$ cat src/rtl/mem_read_arbiter.sv
// Shares one AXI read channel between i-cache (0) and d-cache (1), one burst at a time, owner-routed.
// Address goes out the cycle after an IDLE grant; read data passes through combinationally; grants wait on open d-cache writes.
module mem_read_arbiter #(
    parameter int ADDR_WIDTH = 32,
    parameter int DATA_WIDTH = 32,
    parameter int LEN_WIDTH  = 4
) (
    input  logic                    clk,
    input  logic                    rst_n,
    input  logic [1:0]              req_arvalid,
    output logic [1:0]              req_arready,
    input  logic [2*ADDR_WIDTH-1:0] req_araddr,
    input  logic [2*LEN_WIDTH-1:0]  req_arlen,
    output logic [1:0]              req_rvalid,
    output logic [DATA_WIDTH-1:0]   req_rdata,
    output logic [1:0]              req_rlast,
    output logic                    mem_arvalid,
    input  logic                    mem_arready,
    output logic [ADDR_WIDTH-1:0]   mem_araddr,
    output logic [LEN_WIDTH-1:0]    mem_arlen,
    output logic [3:0]              mem_arid,
    input  logic                    mem_rvalid,
    output logic                    mem_rready,
    input  logic [DATA_WIDTH-1:0]   mem_rdata,
    input  logic                    mem_rlast,
    input  logic                    wr_aw_fire,
    input  logic                    wr_b_fire,
    output logic                    burst_err
);

    typedef enum logic [1:0] {IDLE, ADDR, DATA} state_t;

    localparam logic [LEN_WIDTH-1:0] LEN_ONE = 1;
    localparam logic [LEN_WIDTH:0]   EXT_ONE = 1;

    state_t                state;
    state_t                state_nxt;
    logic                  owner;
    logic                  last_grant;
    logic                  grant_idx;
    logic [LEN_WIDTH-1:0]  len_r;
    logic [LEN_WIDTH-1:0]  beat_cnt;
    logic [1:0]            wr_pending;
    logic [ADDR_WIDTH-1:0] owner_addr;
    logic [LEN_WIDTH-1:0]  owner_len;
    logic [LEN_WIDTH:0]    cnt_next;
    logic                  grant_go;
    logic                  ar_fire;
    logic                  beat_fire;
    logic                  cnt_done;
    logic                  final_beat;
    logic                  wr_err;
    logic                  len_err;
    logic                  last_err;

    assign owner_addr = owner ? req_araddr[2*ADDR_WIDTH-1:ADDR_WIDTH] : req_araddr[ADDR_WIDTH-1:0];
    assign owner_len  = owner ? req_arlen[2*LEN_WIDTH-1:LEN_WIDTH]    : req_arlen[LEN_WIDTH-1:0];

    // Blocking looks only at the registered write count, so a same-cycle AW does not stop a grant.
    assign grant_go  = (state == IDLE) && (wr_pending == 2'd0) && (|req_arvalid);
    assign grant_idx = (&req_arvalid) ? ~last_grant : req_arvalid[1];
    assign ar_fire   = (state == ADDR) && mem_arready;
    assign beat_fire = (state == DATA) && mem_rvalid;

    // Extra bit keeps a zero-length burst from ever matching the count, so it runs to mem_rlast.
    assign cnt_next   = {1'b0, beat_cnt} + EXT_ONE;
    assign cnt_done   = (cnt_next == {1'b0, len_r});
    assign final_beat = beat_fire && (cnt_done || mem_rlast);
    assign last_err   = beat_fire && (cnt_done != mem_rlast);
    assign len_err    = ar_fire && (owner_len == '0);
    assign wr_err     = (wr_aw_fire && !wr_b_fire && (wr_pending == 2'd3)) ||
                        (wr_b_fire && !wr_aw_fire && (wr_pending == 2'd0));

    always_ff @(posedge clk) begin
        if (!rst_n) begin
            state <= IDLE;
        end else begin
            state <= state_nxt;
        end
    end

    always_comb begin
        state_nxt = state;
        case (state)
            IDLE:    if (grant_go)    state_nxt = ADDR;
            ADDR:    if (mem_arready) state_nxt = DATA;
            DATA:    if (final_beat)  state_nxt = IDLE;
            default:                  state_nxt = IDLE;
        endcase
    end

    always_comb begin
        req_arready = 2'b00;
        req_rvalid  = 2'b00;
        req_rlast   = 2'b00;
        req_rdata   = '0;
        mem_arvalid = 1'b0;
        mem_araddr  = '0;
        mem_arlen   = '0;
        mem_arid    = 4'd0;
        mem_rready  = 1'b0;
        case (state)
            ADDR: begin
                mem_arvalid        = 1'b1;
                mem_araddr         = owner_addr;
                mem_arlen          = owner_len;
                mem_arid           = {3'b000, owner};
                req_arready[owner] = mem_arready;
            end
            DATA: begin
                mem_rready        = 1'b1;
                req_rdata         = mem_rdata;
                req_rvalid[owner] = mem_rvalid;
                req_rlast[owner]  = final_beat;
            end
            default: ;
        endcase
    end

    always_ff @(posedge clk) begin
        if (!rst_n) begin
            owner      <= 1'b0;
            last_grant <= 1'b0;
            len_r      <= '0;
            beat_cnt   <= '0;
            wr_pending <= 2'd0;
            burst_err  <= 1'b0;
        end else begin
            if (grant_go) begin
                owner <= grant_idx;
            end
            if (ar_fire) begin
                len_r    <= owner_len;
                beat_cnt <= '0;
            end else if (beat_fire) begin
                beat_cnt <= beat_cnt + LEN_ONE;
            end
            if (final_beat) begin
                last_grant <= owner;
            end
            if (wr_aw_fire && !wr_b_fire && (wr_pending != 2'd3)) begin
                wr_pending <= wr_pending + 2'd1;
            end else if (wr_b_fire && !wr_aw_fire && (wr_pending != 2'd0)) begin
                wr_pending <= wr_pending - 2'd1;
            end
            if (wr_err || len_err || last_err) begin
                burst_err <= 1'b1;
            end
        end
    end

endmodule

$ cat config.mk
export PLATFORM = asap7
export DESIGN_NAME = mem_read_arbiter
export DESIGN_NICKNAME = d
export VERILOG_FILES = /design/src/rtl/mem_read_arbiter.sv
export SDC_FILE = /design/constraint.sdc
export NUM_CORES = 1
export LEC_CHECK = 0
export ABC_CLOCK_PERIOD_IN_PS = 235
export BUFFER_PORTS_ARGS = -buffer_cell BUFx2_ASAP7_75t_R
export CORE_MARGIN = 2
export CORE_UTILIZATION = 40
export CORNER = BC
export CTS_CLUSTER_DIAMETER = 5
export DETAILED_ROUTE_END_ITERATION = 8
export HOLD_SLACK_MARGIN = 12.0
export PLACE_DENSITY = 0.82
export SYNTH_ARGS = -nofsm -noshare
export SYNTH_HDL_FRONTEND = slang
export SYNTH_SLANG_ARGS = --single-unit
$ cat constraint.sdc
# times in ps, capacitances in fF
create_clock -name clk -period 235 [get_ports clk]
set_input_delay 47 -clock clk [delete_from_list [all_inputs] [get_ports clk]]
set_output_delay 47 -clock clk [all_outputs]
set_load 2 [all_outputs]
# Word level (Yosys, flattened, before mapping)
# Cells that the tools add are included.
# Widths: inputs -> output; s select.
# word_totals
input_bits,113
register_bits,15
wordCells,76
out_inout_bits,81
# classes
n_bitwise,5
n_addsub,4
n_lt_le_gt_ge,2
n_eq_ne,9
n_mux,20
reduce_logical,29
# op_table
operator,count
$mux 32,3
$mux 2,8
$logic_and 1x1->1,14
$mux 4,2
$ne 2x2->1 const B,4
$and 2x2->2,3
$pmux 2 s3,1
$add 4x1->5 const B,1
$eq 5x4->1,1
$mux 1,5
$add 4x1->4 const B,1
$eq 2x2->1 const B,2
$logic_not 2->1,2
$logic_not 4->1,1
$logic_or 1x1->1,4
$reduce_bool 2->1,2
$reduce_or 2->1,2
$reduce_and 3->1,1
$add 2x1->2 const B,1
$eq 2x1->1 const B,1
$logic_not 1->1,2
$lt 1x2->1 const B,1
$not 1->1,2
$reduce_and 2->1,1
4 further kinds,4

# Longest topological paths before layout
# Gate-level depths: netlist (run 1).
# depth
ltp_word,6
ltp_mapped,7
ltp_nobuf,6

# Worst setup path after synthesis (run 1)
# Ideal clock, no wire load.
# synth_path
kind,register to output
from,reg beat_cnt[2]
to,out req_rlast[0]
slack_ps,34.3
path_buffers,0
path_stages_with_launch,6
arrival_ps,153.7
required_ps,188.0
path_cell_list,DFFHQNx1 -> XOR2x2 -> XNOR2x2 -> AO21x1 -> OA211x2 -> AND2x4
# synth_via
elab_chain_len,6
# synth_rtl
element,line_no,text
start: declaration,42,logic [LEN_WIDTH-1:0] beat_cnt;
start signal: assignment,136,beat_cnt <= beat_cnt + LEN_ONE;
$add 4x1->5,66,"assign cnt_next = {1'b0, beat_cnt} + EXT_ONE;"
$eq 5x4->1,67,"assign cnt_done = (cnt_next == {1'b0, len_r});"
$logic_or 1x1->1,68,assign final_beat = beat_fire && (cnt_done || mem_rlast);
$logic_and 1x1->1,68,
$and 2x2->2 (no line),n/a,
$mux 2,102,case (state)
end: declaration,16,"output logic [1:0] req_rlast,"
# Every way passes these cells.

# Worst setup path after layout (run 1)
# Ends and elaborated chain as after synthesis.

==> results of run 1 <==
-- Yosys cell counts (all sizes together) --
library cell / instances / share of area (%)
AND2: 79 / 25
AND3: 45 / 14
AND4: 1 / 0.37
AND5: 1 / 0.42
AO21: 41 / 13
AO221: 3 / 1.6
AOI21: 4 / 1.7
BUF: 25 / 6.9
DFFHQN: 15 / 16
INV: 22 / 3.5
NAND2: 6 / 1.9
NOR2: 10 / 3.4
OA21: 4 / 1.5
OA211: 9 / 3.8
OAI21: 2 / 0.84
OR2: 1 / 0.32
OR3: 2 / 0.63
TIELO: 1 / 0.16
XNOR2: 7 / 4.2
XOR2: 1 / 0.58
-- placed cells by master (no fill, tap or decap), types with 4 or more instances in the layout --
cell and instances:
BUFx6f 4, NAND2x1 5, AND3x1 45, XNOR2x2 4
BUFx2 192, AND2x2 78, BUFx3 11, INVx1 19
AO21x1 41, NOR2x1 9, AOI21x1 4, OA211x2 9
OA21x2 4, DFFHQNx1 13
-- layout make-up --
type	instances	area (um^2)	share of cell area (%)
flip-flops and latches	15	4.40	10.1
clock buffers	4	0.292	0.671
tie cells	3	0.131	0.302
multi-input cells	216	20.4	47.0
well taps	60	1.75	4.03
inverters	22	1.01	2.32
repair buffers	204	15.5	35.6
-- how the worst max path moves through the flow --
stage / startpoint / end
global placement: beat_cnt[1]$_SDFFE_PP0P_ / req_rlast[0]
CTS: beat_cnt[2]$_SDFFE_PP0P_ / req_rlast[0]
finish: beat_cnt[2]$_SDFFE_PP0P_ / req_rlast[0]
detailed placement: beat_cnt[1]$_SDFFE_PP0P_ / req_rlast[0]
floorplan: beat_cnt[2]$_SDFFE_PP0P_ / req_rlast[0]
global route: beat_cnt[2]$_SDFFE_PP0P_ / req_rlast[0]
-- sequential cells by signal (all words and copies together), names as in the netlist --
register,cells
beat_cnt,4
len_r,4
state,2
wr_pending,2
burst_err,1
last_grant,1
owner,1
-- what timing repair did --
action / CTS / global route
setup endpoints to repair: 35 / 35
gates resized for setup: 5 / 10
setup buffers: 2 / 5
pin swaps: 3 / 4
endpoints found under the hold margin: 0 / 0
-- cells by family (layout without fill, tap and decap cells) --
kind of cell           after synthesis  after routing  share of synthesized area [%]
flip-flops                          15             15                           15.8
buffers and inverters               47            230                           10.4
AND/OR/NAND/NOR                    145            145                           46.4
AO/OA/AOI/OAI                       63             63                           22.4
other                                1              3                          0.158
XOR/XNOR                             8              8                           4.80
-- per-stage QoR --
step	instances	instance area, um^2	hold WS (ps)
final	524	43.4	41.1
after global routing	524	43.4	41.1
after CTS	519	42.8	41.1
after detailed placement	513	42.2	48.1
after global placement	513	42.2	47.9
after floorplan	281	27.7	46.0
-- power groups by stage --
stage | combinational, mW | clock [mW] | sequential [mW]
4_1_cts | 0.302 | 0.0538 | 0.111
3_3_place_gp | 0.298 | 0 | 0.115
6_report | 0.308 | 0.0546 | 0.112
2_1_floorplan | 0.209 | 0 | 0.115
5_1_grt | 0.321 | 0.0567 | 0.112
3_5_place_dp | 0.300 | 0 | 0.115
-- per-layer routing --
metal	vias up	wire length [um]	part of all wire, %
M1	1281	-	-
M2	1590	343	30
M3	316	467	41
M4	114	190	17
M5	2	137	12
M6	0	0	0
M7	-	0	0
==> results.toml, run 1 <==
[status]
status = "finished, violations left"
violations = "setup timing"

[global_routing]
grt_overflow = 0
track_usage_pct = 8.60
grt_pass1_vias = 3013
grtUsagem2_pct = 16.8
grt_max_degree = 40
busiest_layer = "M2"
grt_use_m3_pct = 15.6
grt_pass1_wl_um = 1670
grt_util_m4_pct = 4.52

[critical_path]
crit_buf_inv = 1
crit_slowest_cell = "DFFHQNx1"
end_kind = "output pin"
r2r-end = "state[1]$_SDFFE_PN0P_"
crit_required_ps = 188
critPathMaxStageDelay_ps = 48
crit_arrival_ps = 205
reg2reg_slack_ps = 42
critPathMaxFanout = 4
worstSetupStartpointType = "flop"
path_delay_family = "XOR/XNOR gates"
cp_cell_sequence = "XOR2x2 > XNOR2x2 > AO21x1 > OA211x2 > AND2x4 > BUFx6f"
reg2reg_from = "beat_cnt[2]$_SDFFE_PP0P_"
cp.depth = 6
reg2reg_depth = 7
path_class = "reg2out"

[power_and_ir_drop]
sequentialPowerShare_pct = 23.6
p_clk_share_pct = 11.5
comb_power_share_pct = 64.9
cellPowerDensity_mw_per_mm2 = 10900
power_mw = 0.474
p_switching_mw = 0.176
p_int_mw = 0.298
leakage_nw = 30.9
p_sw_share_pct = 37.1
irDropWorstVdd_mv = 3.26

[drt]
num_vias = 3303
wl_per_cell_um = 2.17
vias_per_cell = 6.30
first_pass_iters = 2
drt_wl_total_um = 1140
first_iter_violations = 99
ant_nets = 0
route.detailed.drc = 0

[timing]
final.min_clock_period_ps = 252
finalCritPeriodShare_pct = 107
max-slew-margin-rel_pct = 77.7
setup_tns_ps = -30.2
hold_viol_final = 0
drv_slew = 0
worstMarginPinSlew_ps = 71.4
worst_slack_ps = -17.3
finalClockSkew_ps = 1.71
setup_viol = 2
rsz0062_at_grt = "true"
max_freq_ghz = 3.96

[placed_design]
gp_congestion = 0.556
io_buffers = 190
post-dp-hpwl_um = 978
post-place-ws_ps = 10.8

[final_layout]
n_antenna_cell = 0
area_growth_pct = 57.1
utilization_pct = 64.9
drive_gt1_share_pct = 67.5
fillers = 419
final_nets = 578

[yosys]
ys_seq_area_share_pct = 15.8
synthCells = 279
yosysWarnings = 1
ys_ff_latch = 15
syn_avg_cell_area_um2 = 0.0991
ys_types = 26
synth_area_um2 = 27.7

[cts]
clock_sinks = 15
cts_hold_buf = 0
clk_latency_ps = 32
cts_buffers = 3
cts_root_buffer = "BUFx2"
clk_pin_slew_worst_paths_ps = 20
htreeDepth = 1
cts_tree = "done"
cts_max_path_buffers = 2

[worst_hold_path]
worstHoldPathType = "in2reg"
hold_depth = 2
hold_end = "beat_cnt[2]$_SDFFE_PP0P_"
min_from = "rst_n"

[die]
dieHeight_um = 12.3
core_um2 = 66.9
ios = 194
initial_core_util_pct = 41.3
rows = 30
die_x_um = 12.3
dieArea_um2 = 152

[flow_run]
cap_violations = 0
Power figures use the tool's default switching activity.
==> run 2, diff against run 1 <==
--- a/config.mk
+++ b/config.mk
@@ -7,13 +7,16 @@
 export LEC_CHECK = 0
 export ABC_CLOCK_PERIOD_IN_PS = 235
 export BUFFER_PORTS_ARGS = -buffer_cell BUFx2_ASAP7_75t_R
+export CELL_PAD_IN_SITES_DETAIL_PLACEMENT = 1
+export CELL_PAD_IN_SITES_GLOBAL_PLACEMENT = 1
 export CORE_MARGIN = 2
-export CORE_UTILIZATION = 40
+export CORE_UTILIZATION = 27
 export CORNER = BC
 export CTS_CLUSTER_DIAMETER = 5
 export DETAILED_ROUTE_END_ITERATION = 8
 export HOLD_SLACK_MARGIN = 12.0
-export PLACE_DENSITY = 0.82
+export PLACE_DENSITY_LB_ADDON = 0.1
 export SYNTH_ARGS = -nofsm -noshare
 export SYNTH_HDL_FRONTEND = slang
 export SYNTH_SLANG_ARGS = --single-unit
+export TNS_END_PERCENT = 1
==> results.toml, run 2 (synthesis results as in run 1) <==
[drt]
first_iter_violations = 66
route.detailed.drc = 0
num_vias = 3135
ant_nets = 0
vias_per_cell = 5.88
drt_wl_total_um = 1220
wl_per_cell_um = 2.29
m3_length_um = 482
drt-m2-wl_um = 430
first_pass_iters = 3
wl_m4_um = 186

[critical_path]
critPathMaxFanout = 4
critPathMaxStageDelay_ps = 48
crit_arrival_ps = 205
crit_required_ps = 188
worstSetupStartpointType = "flop"
cp_cell_sequence = "XOR2x2 > XNOR2x2 > AO21x1 > OA211x2 > AND2x4 > BUFx6f"
crit_slowest_cell = "DFFHQNx1"
reg2reg_slack_ps = 43
end_kind = "output pin"
path_class = "reg2out"

[timing]
worst_slack_ps = -16.7
max-slew-margin-rel_pct = 77.3
finalClockSkew_ps = 2.82
max_freq_ghz = 3.97
rsz0062_at_grt = "true"
drv_slew = 0
worstMarginPinSlew_ps = 72.6
hold_viol_final = 0
setup_viol = 2
finalCritPeriodShare_pct = 107
final.min_clock_period_ps = 252

[die]
dieArea_um2 = 199
initial_core_util_pct = 28.3
die_x_um = 14.1
dieHeight_um = 14.1
rows = 36
ios = 194
core_um2 = 97.6

[final_layout]
utilization_pct = 44.5
final_nets = 575
multi_input_area_um2 = 20.4
area_growth_pct = 57.0
final_cell_mix = "193 x BUFx2, 78 x AND2x2, 45 x AND3x1"
drive_gt1_share_pct = 67.0
largestRegisters = "beat_cnt: 4 flops, len_r: 4 flops"
final_common_cell = "BUFx2"
fillers = 797
regArea_um2 = 4.40
n_antenna_cell = 0

[power_and_ir_drop]
leakage_nw = 30.4
power_mw = 0.471
p_switching_mw = 0.176
comb_power_share_pct = 64.5
p_sw_share_pct = 37.4
sequentialPowerShare_pct = 23.7
p_clk_share_pct = 11.8
p_int_mw = 0.295
irDropWorstVdd_mv = 2.95
cellPowerDensity_mw_per_mm2 = 10800

[cts]
clk_pin_slew_worst_paths_ps = 21
cts_buffers = 3
cts_root_buffer = "BUFx2"
cts_max_path_buffers = 2
cts_tree = "done"
clock_sinks = 15
clk_latency_ps = 33
cts_hold_buf = 0
htreeDepth = 1

[placed_design]
gp_congestion = 0.549
io_buffers = 190
post-dp-hpwl_um = 1050

[status]
status = "finished, violations left"
violations = "setup timing"

[global_routing]
grt_pass1_vias = 3158
grt_overflow = 0
grt_max_degree = 40
track_usage_pct = 7.07
grt_pass1_wl_um = 1790

[worst_hold_path]
worstHoldPathType = "in2reg"

[flow_run]
cap_violations = 0
run 2: changes by cell type in the layout (fill, tap and decap cells not counted):
cell,change
BUFx5,+1
BUFx10,-1
INVx2,-1
BUFx3,-4
INVx1,+1
BUFx2,+1
run 2: worst paths after layout:
check	startpoint	end	cells past startpoint
worst max-delay path	beat_cnt[2]$_SDFFE_PP0P_	req_rlast[0]	6
worst min-delay path	rst_n	beat_cnt[0]$_SDFFE_PP0P_	2
worst max register to register	beat_cnt[2]$_SDFFE_PP0P_	state[1]$_SDFFE_PN0P_	7
worst min register to register	last_grant$_SDFFE_PN0P_	last_grant$_SDFFE_PN0P_	3
run 2: power by group through the flow:
stage | logic (mW) | registers, mW | clock network (mW)
floorplan | 0.209 | 0.115 | 0
global placement | 0.303 | 0.115 | 0
finish | 0.304 | 0.112 | 0.0554
detailed placement | 0.305 | 0.115 | 0
CTS | 0.307 | 0.112 | 0.0556
global route | 0.320 | 0.112 | 0.0591
run 2: timing repair:
item                                    in CTS  in global routing
pin swaps                                    2                  2
setup buffers                                1                  2
gates resized for setup                      8                  5
endpoints found under the setup margin      36                 25
run 2: cell type report:
type                       count  area share (%)
multi-input combinational    216            47.0
timing repair buffer         201            34.8
sequential                    15            10.1
tap                           72            4.84
inverter                      22            2.28
clock buffer                   4           0.672
tie                            3           0.302
run 2: routing by layer:
metal	global-route usage (%)	up-vias	part of all wire (%)
M2	14.1	1520	35
M1	-	1274	-
M5	4.26	0	10
M7	0	-	0
M4	4.57	98	15
M3	12.2	243	39
M6	0	0	0
run 2: worst max-delay path, delay by kind of cell, from the launching register on:
| kind | cells | cell delay [ps] |
|---|---|---|
| xor gates and xnor gates | 2 | 54 |
| DFF | 1 | 48 |
| AOI/OAI and AO/OA | 2 | 41 |
| and+or+nand+nor | 1 | 16 |
| buffers and inverters | 1 | 12 |
run 2: through the flow:
stage	hold WS, ps	cells	area (um^2)	setup TNS, ps	worst slack, ps
after global placement	48.1	526	42.6	0	13.7
after global routing	41.7	533	43.4	-70.9	-22.8
after detailed placement	48.5	526	42.6	0	11.9
after CTS	41.4	531	43.2	-39.2	-21.2
after floorplan	46.0	281	27.7	0	34.3
final	40.7	533	43.4	-29.1	-16.7
==> run 3, diff against run 2 <==
--- a/config.mk
+++ b/config.mk
@@ -16,6 +16,7 @@
 export DETAILED_ROUTE_END_ITERATION = 8
 export HOLD_SLACK_MARGIN = 12.0
 export PLACE_DENSITY_LB_ADDON = 0.1
+export RECOVER_POWER = 50
 export SYNTH_ARGS = -nofsm -noshare
 export SYNTH_HDL_FRONTEND = slang
 export SYNTH_SLANG_ARGS = --single-unit
==> results.toml, run 3 (synthesis results as in run 1) <==
[cts]
cts_tree = "done"
cts_max_path_buffers = 2
clk_latency_ps = 33
htreeDepth = 1
clk_pin_slew_worst_paths_ps = 21
cts_buffers = 3
clock_sinks = 15
cts_root_buffer = "BUFx2"
cts_hold_buf = 0

[die]
die_x_um = 14.1
dieArea_um2 = 199
initial_core_util_pct = 28.3
dieHeight_um = 14.1
rows = 36
ios = 194
core_um2 = 97.6

[drt]
route.detailed.drc = 0
drt_wl_total_um = 1220
first_iter_violations = 62
wl_per_cell_um = 2.29
ant_nets = 0
first_pass_iters = 3
num_vias = 3135
vias_per_cell = 5.88

[global_routing]
grt_pass1_wl_um = 1790
grt_pass1_vias = 3158
grt_overflow = 0
track_usage_pct = 7.07
grt_max_degree = 40

[timing]
max_freq_ghz = 3.97
drv_slew = 0
timing.hold.ws_ps = 40.7
max-slew-margin-rel_pct = 77.3
worst_slack_ps = -16.7
worstMarginPinSlew_ps = 72.6
setup_viol = 2
hold_viol_final = 0
final.min_clock_period_ps = 252
finalCritPeriodShare_pct = 107
rsz0062_at_grt = "true"
finalClockSkew_ps = 2.82

[power_and_ir_drop]
irDropWorstVdd_mv = 2.95
power_mw = 0.470
leakage_nw = 30.3
cellPowerDensity_mw_per_mm2 = 10800

[critical_path]
reg2reg_depth = 5
reg2reg_slack_ps = 37
crit_required_ps = 188
worstSetupStartpointType = "flop"
critPathMaxFanout = 4
r2r-end = "len_r[3]$_SDFFE_PN0P_"
path_class = "reg2out"
reg2reg_from = "state[1]$_SDFFE_PN0P_"
end_kind = "output pin"
crit_arrival_ps = 205

[final_layout]
final_cells = 533
drive_gt1_share_pct = 67.0
area_growth_pct = 56.9
n_antenna_cell = 0
final_cell_mix = "194 x BUFx2, 78 x AND2x2, 45 x AND3x1"
final_nets = 575
final_common_cell = "BUFx2"
largestRegisters = "beat_cnt: 4 flops, len_r: 4 flops"

[placed_design]
placedCellCount = 526
gp_congestion = 0.549
io_buffers = 190
post-dp-hpwl_um = 1050
post-place-ws_ps = 11.9

[worst_hold_path]
worstHoldPathType = "in2reg"
hold_depth = 2
min_from = "rst_n"
hold_end = "beat_cnt[0]$_SDFFE_PP0P_"

[status]
violations = "setup timing"
status = "finished, violations left"

[flow_run]
cap_violations = 0
[run 3: cell types whose count changed in the layout (fill, tap and decap cells not counted)]
| cell | before | now |
|---|---|---|
| BUFx3 | 7 | 6 |
| BUFx2 | 193 | 194 |
[run 3: metrics by stage]
step	utilization [%]	cell area, um^2	TNS, ps
3_5_place_dp	43.6	42.6	0
5_1_grt	44.5	43.4	-164
6_report	44.5	43.4	-29.1
2_1_floorplan	-	27.7	0
4_1_cts	44.2	43.2	-39.2
3_3_place_gp	43.6	42.6	0
[run 3: what timing repair did]
action                     4_1_cts  5_1_grt
pin swaps                        2        2
setup buffers                    1        2
setup endpoints to repair       36       25
gates cloned                     0        0
resized for setup                8        5
[run 3: how the worst max path moves through the flow]
stage	startpoint	endpoint	slack (ps)	cells after the start
after floorplan	beat_cnt[2]$_SDFFE_PP0P_	req_rlast[0]	34	5
after global placement	beat_cnt[1]$_SDFFE_PP0P_	req_rlast[0]	14	6
after detailed placement	beat_cnt[1]$_SDFFE_PP0P_	req_rlast[0]	12	6
after CTS	beat_cnt[2]$_SDFFE_PP0P_	req_rlast[0]	-21	6
after global routing	beat_cnt[2]$_SDFFE_PP0P_	req_rlast[0]	-23	6
final	beat_cnt[2]$_SDFFE_PP0P_	req_rlast[0]	-17	6
[run 3: final cells by class]
type	instances	area, um^2
fillers	798	54.2
multi-input cells	216	20.4
repair buffers	201	15.1
flip-flops and latches	15	4.40
well taps	72	2.10
inverters	22	0.991
clock buffers	4	0.292
tie cells	3	0.131
[run 3: layer usage]
| metal | vias up | wire (um) | track usage (%) |
|---|---|---|---|
| M7 | - | 0 | 0 |
| M6 | 0 | 0 | 0 |
| M5 | 0 | 123 | 4.26 |
| M4 | 98 | 186 | 4.57 |
| M3 | 243 | 482 | 12.2 |
| M2 | 1520 | 430 | 14.1 |
| M1 | 1274 | - | - |
[run 3: power breakdown]
group	switching (mW)	leakage [nW]	internal [mW]
clock network	0.0327	0.174	0.0227
registers	0.00621	2.54	0.106
logic	0.137	27.6	0.166
[run 3: critical path, stage by stage, from the launching register on]
cell and delay, ps:
DFFHQNx1 48, XOR2x2 29, XNOR2x2 25, AO21x1 14, OA211x2 27, AND2x4 16, BUFx6f 12
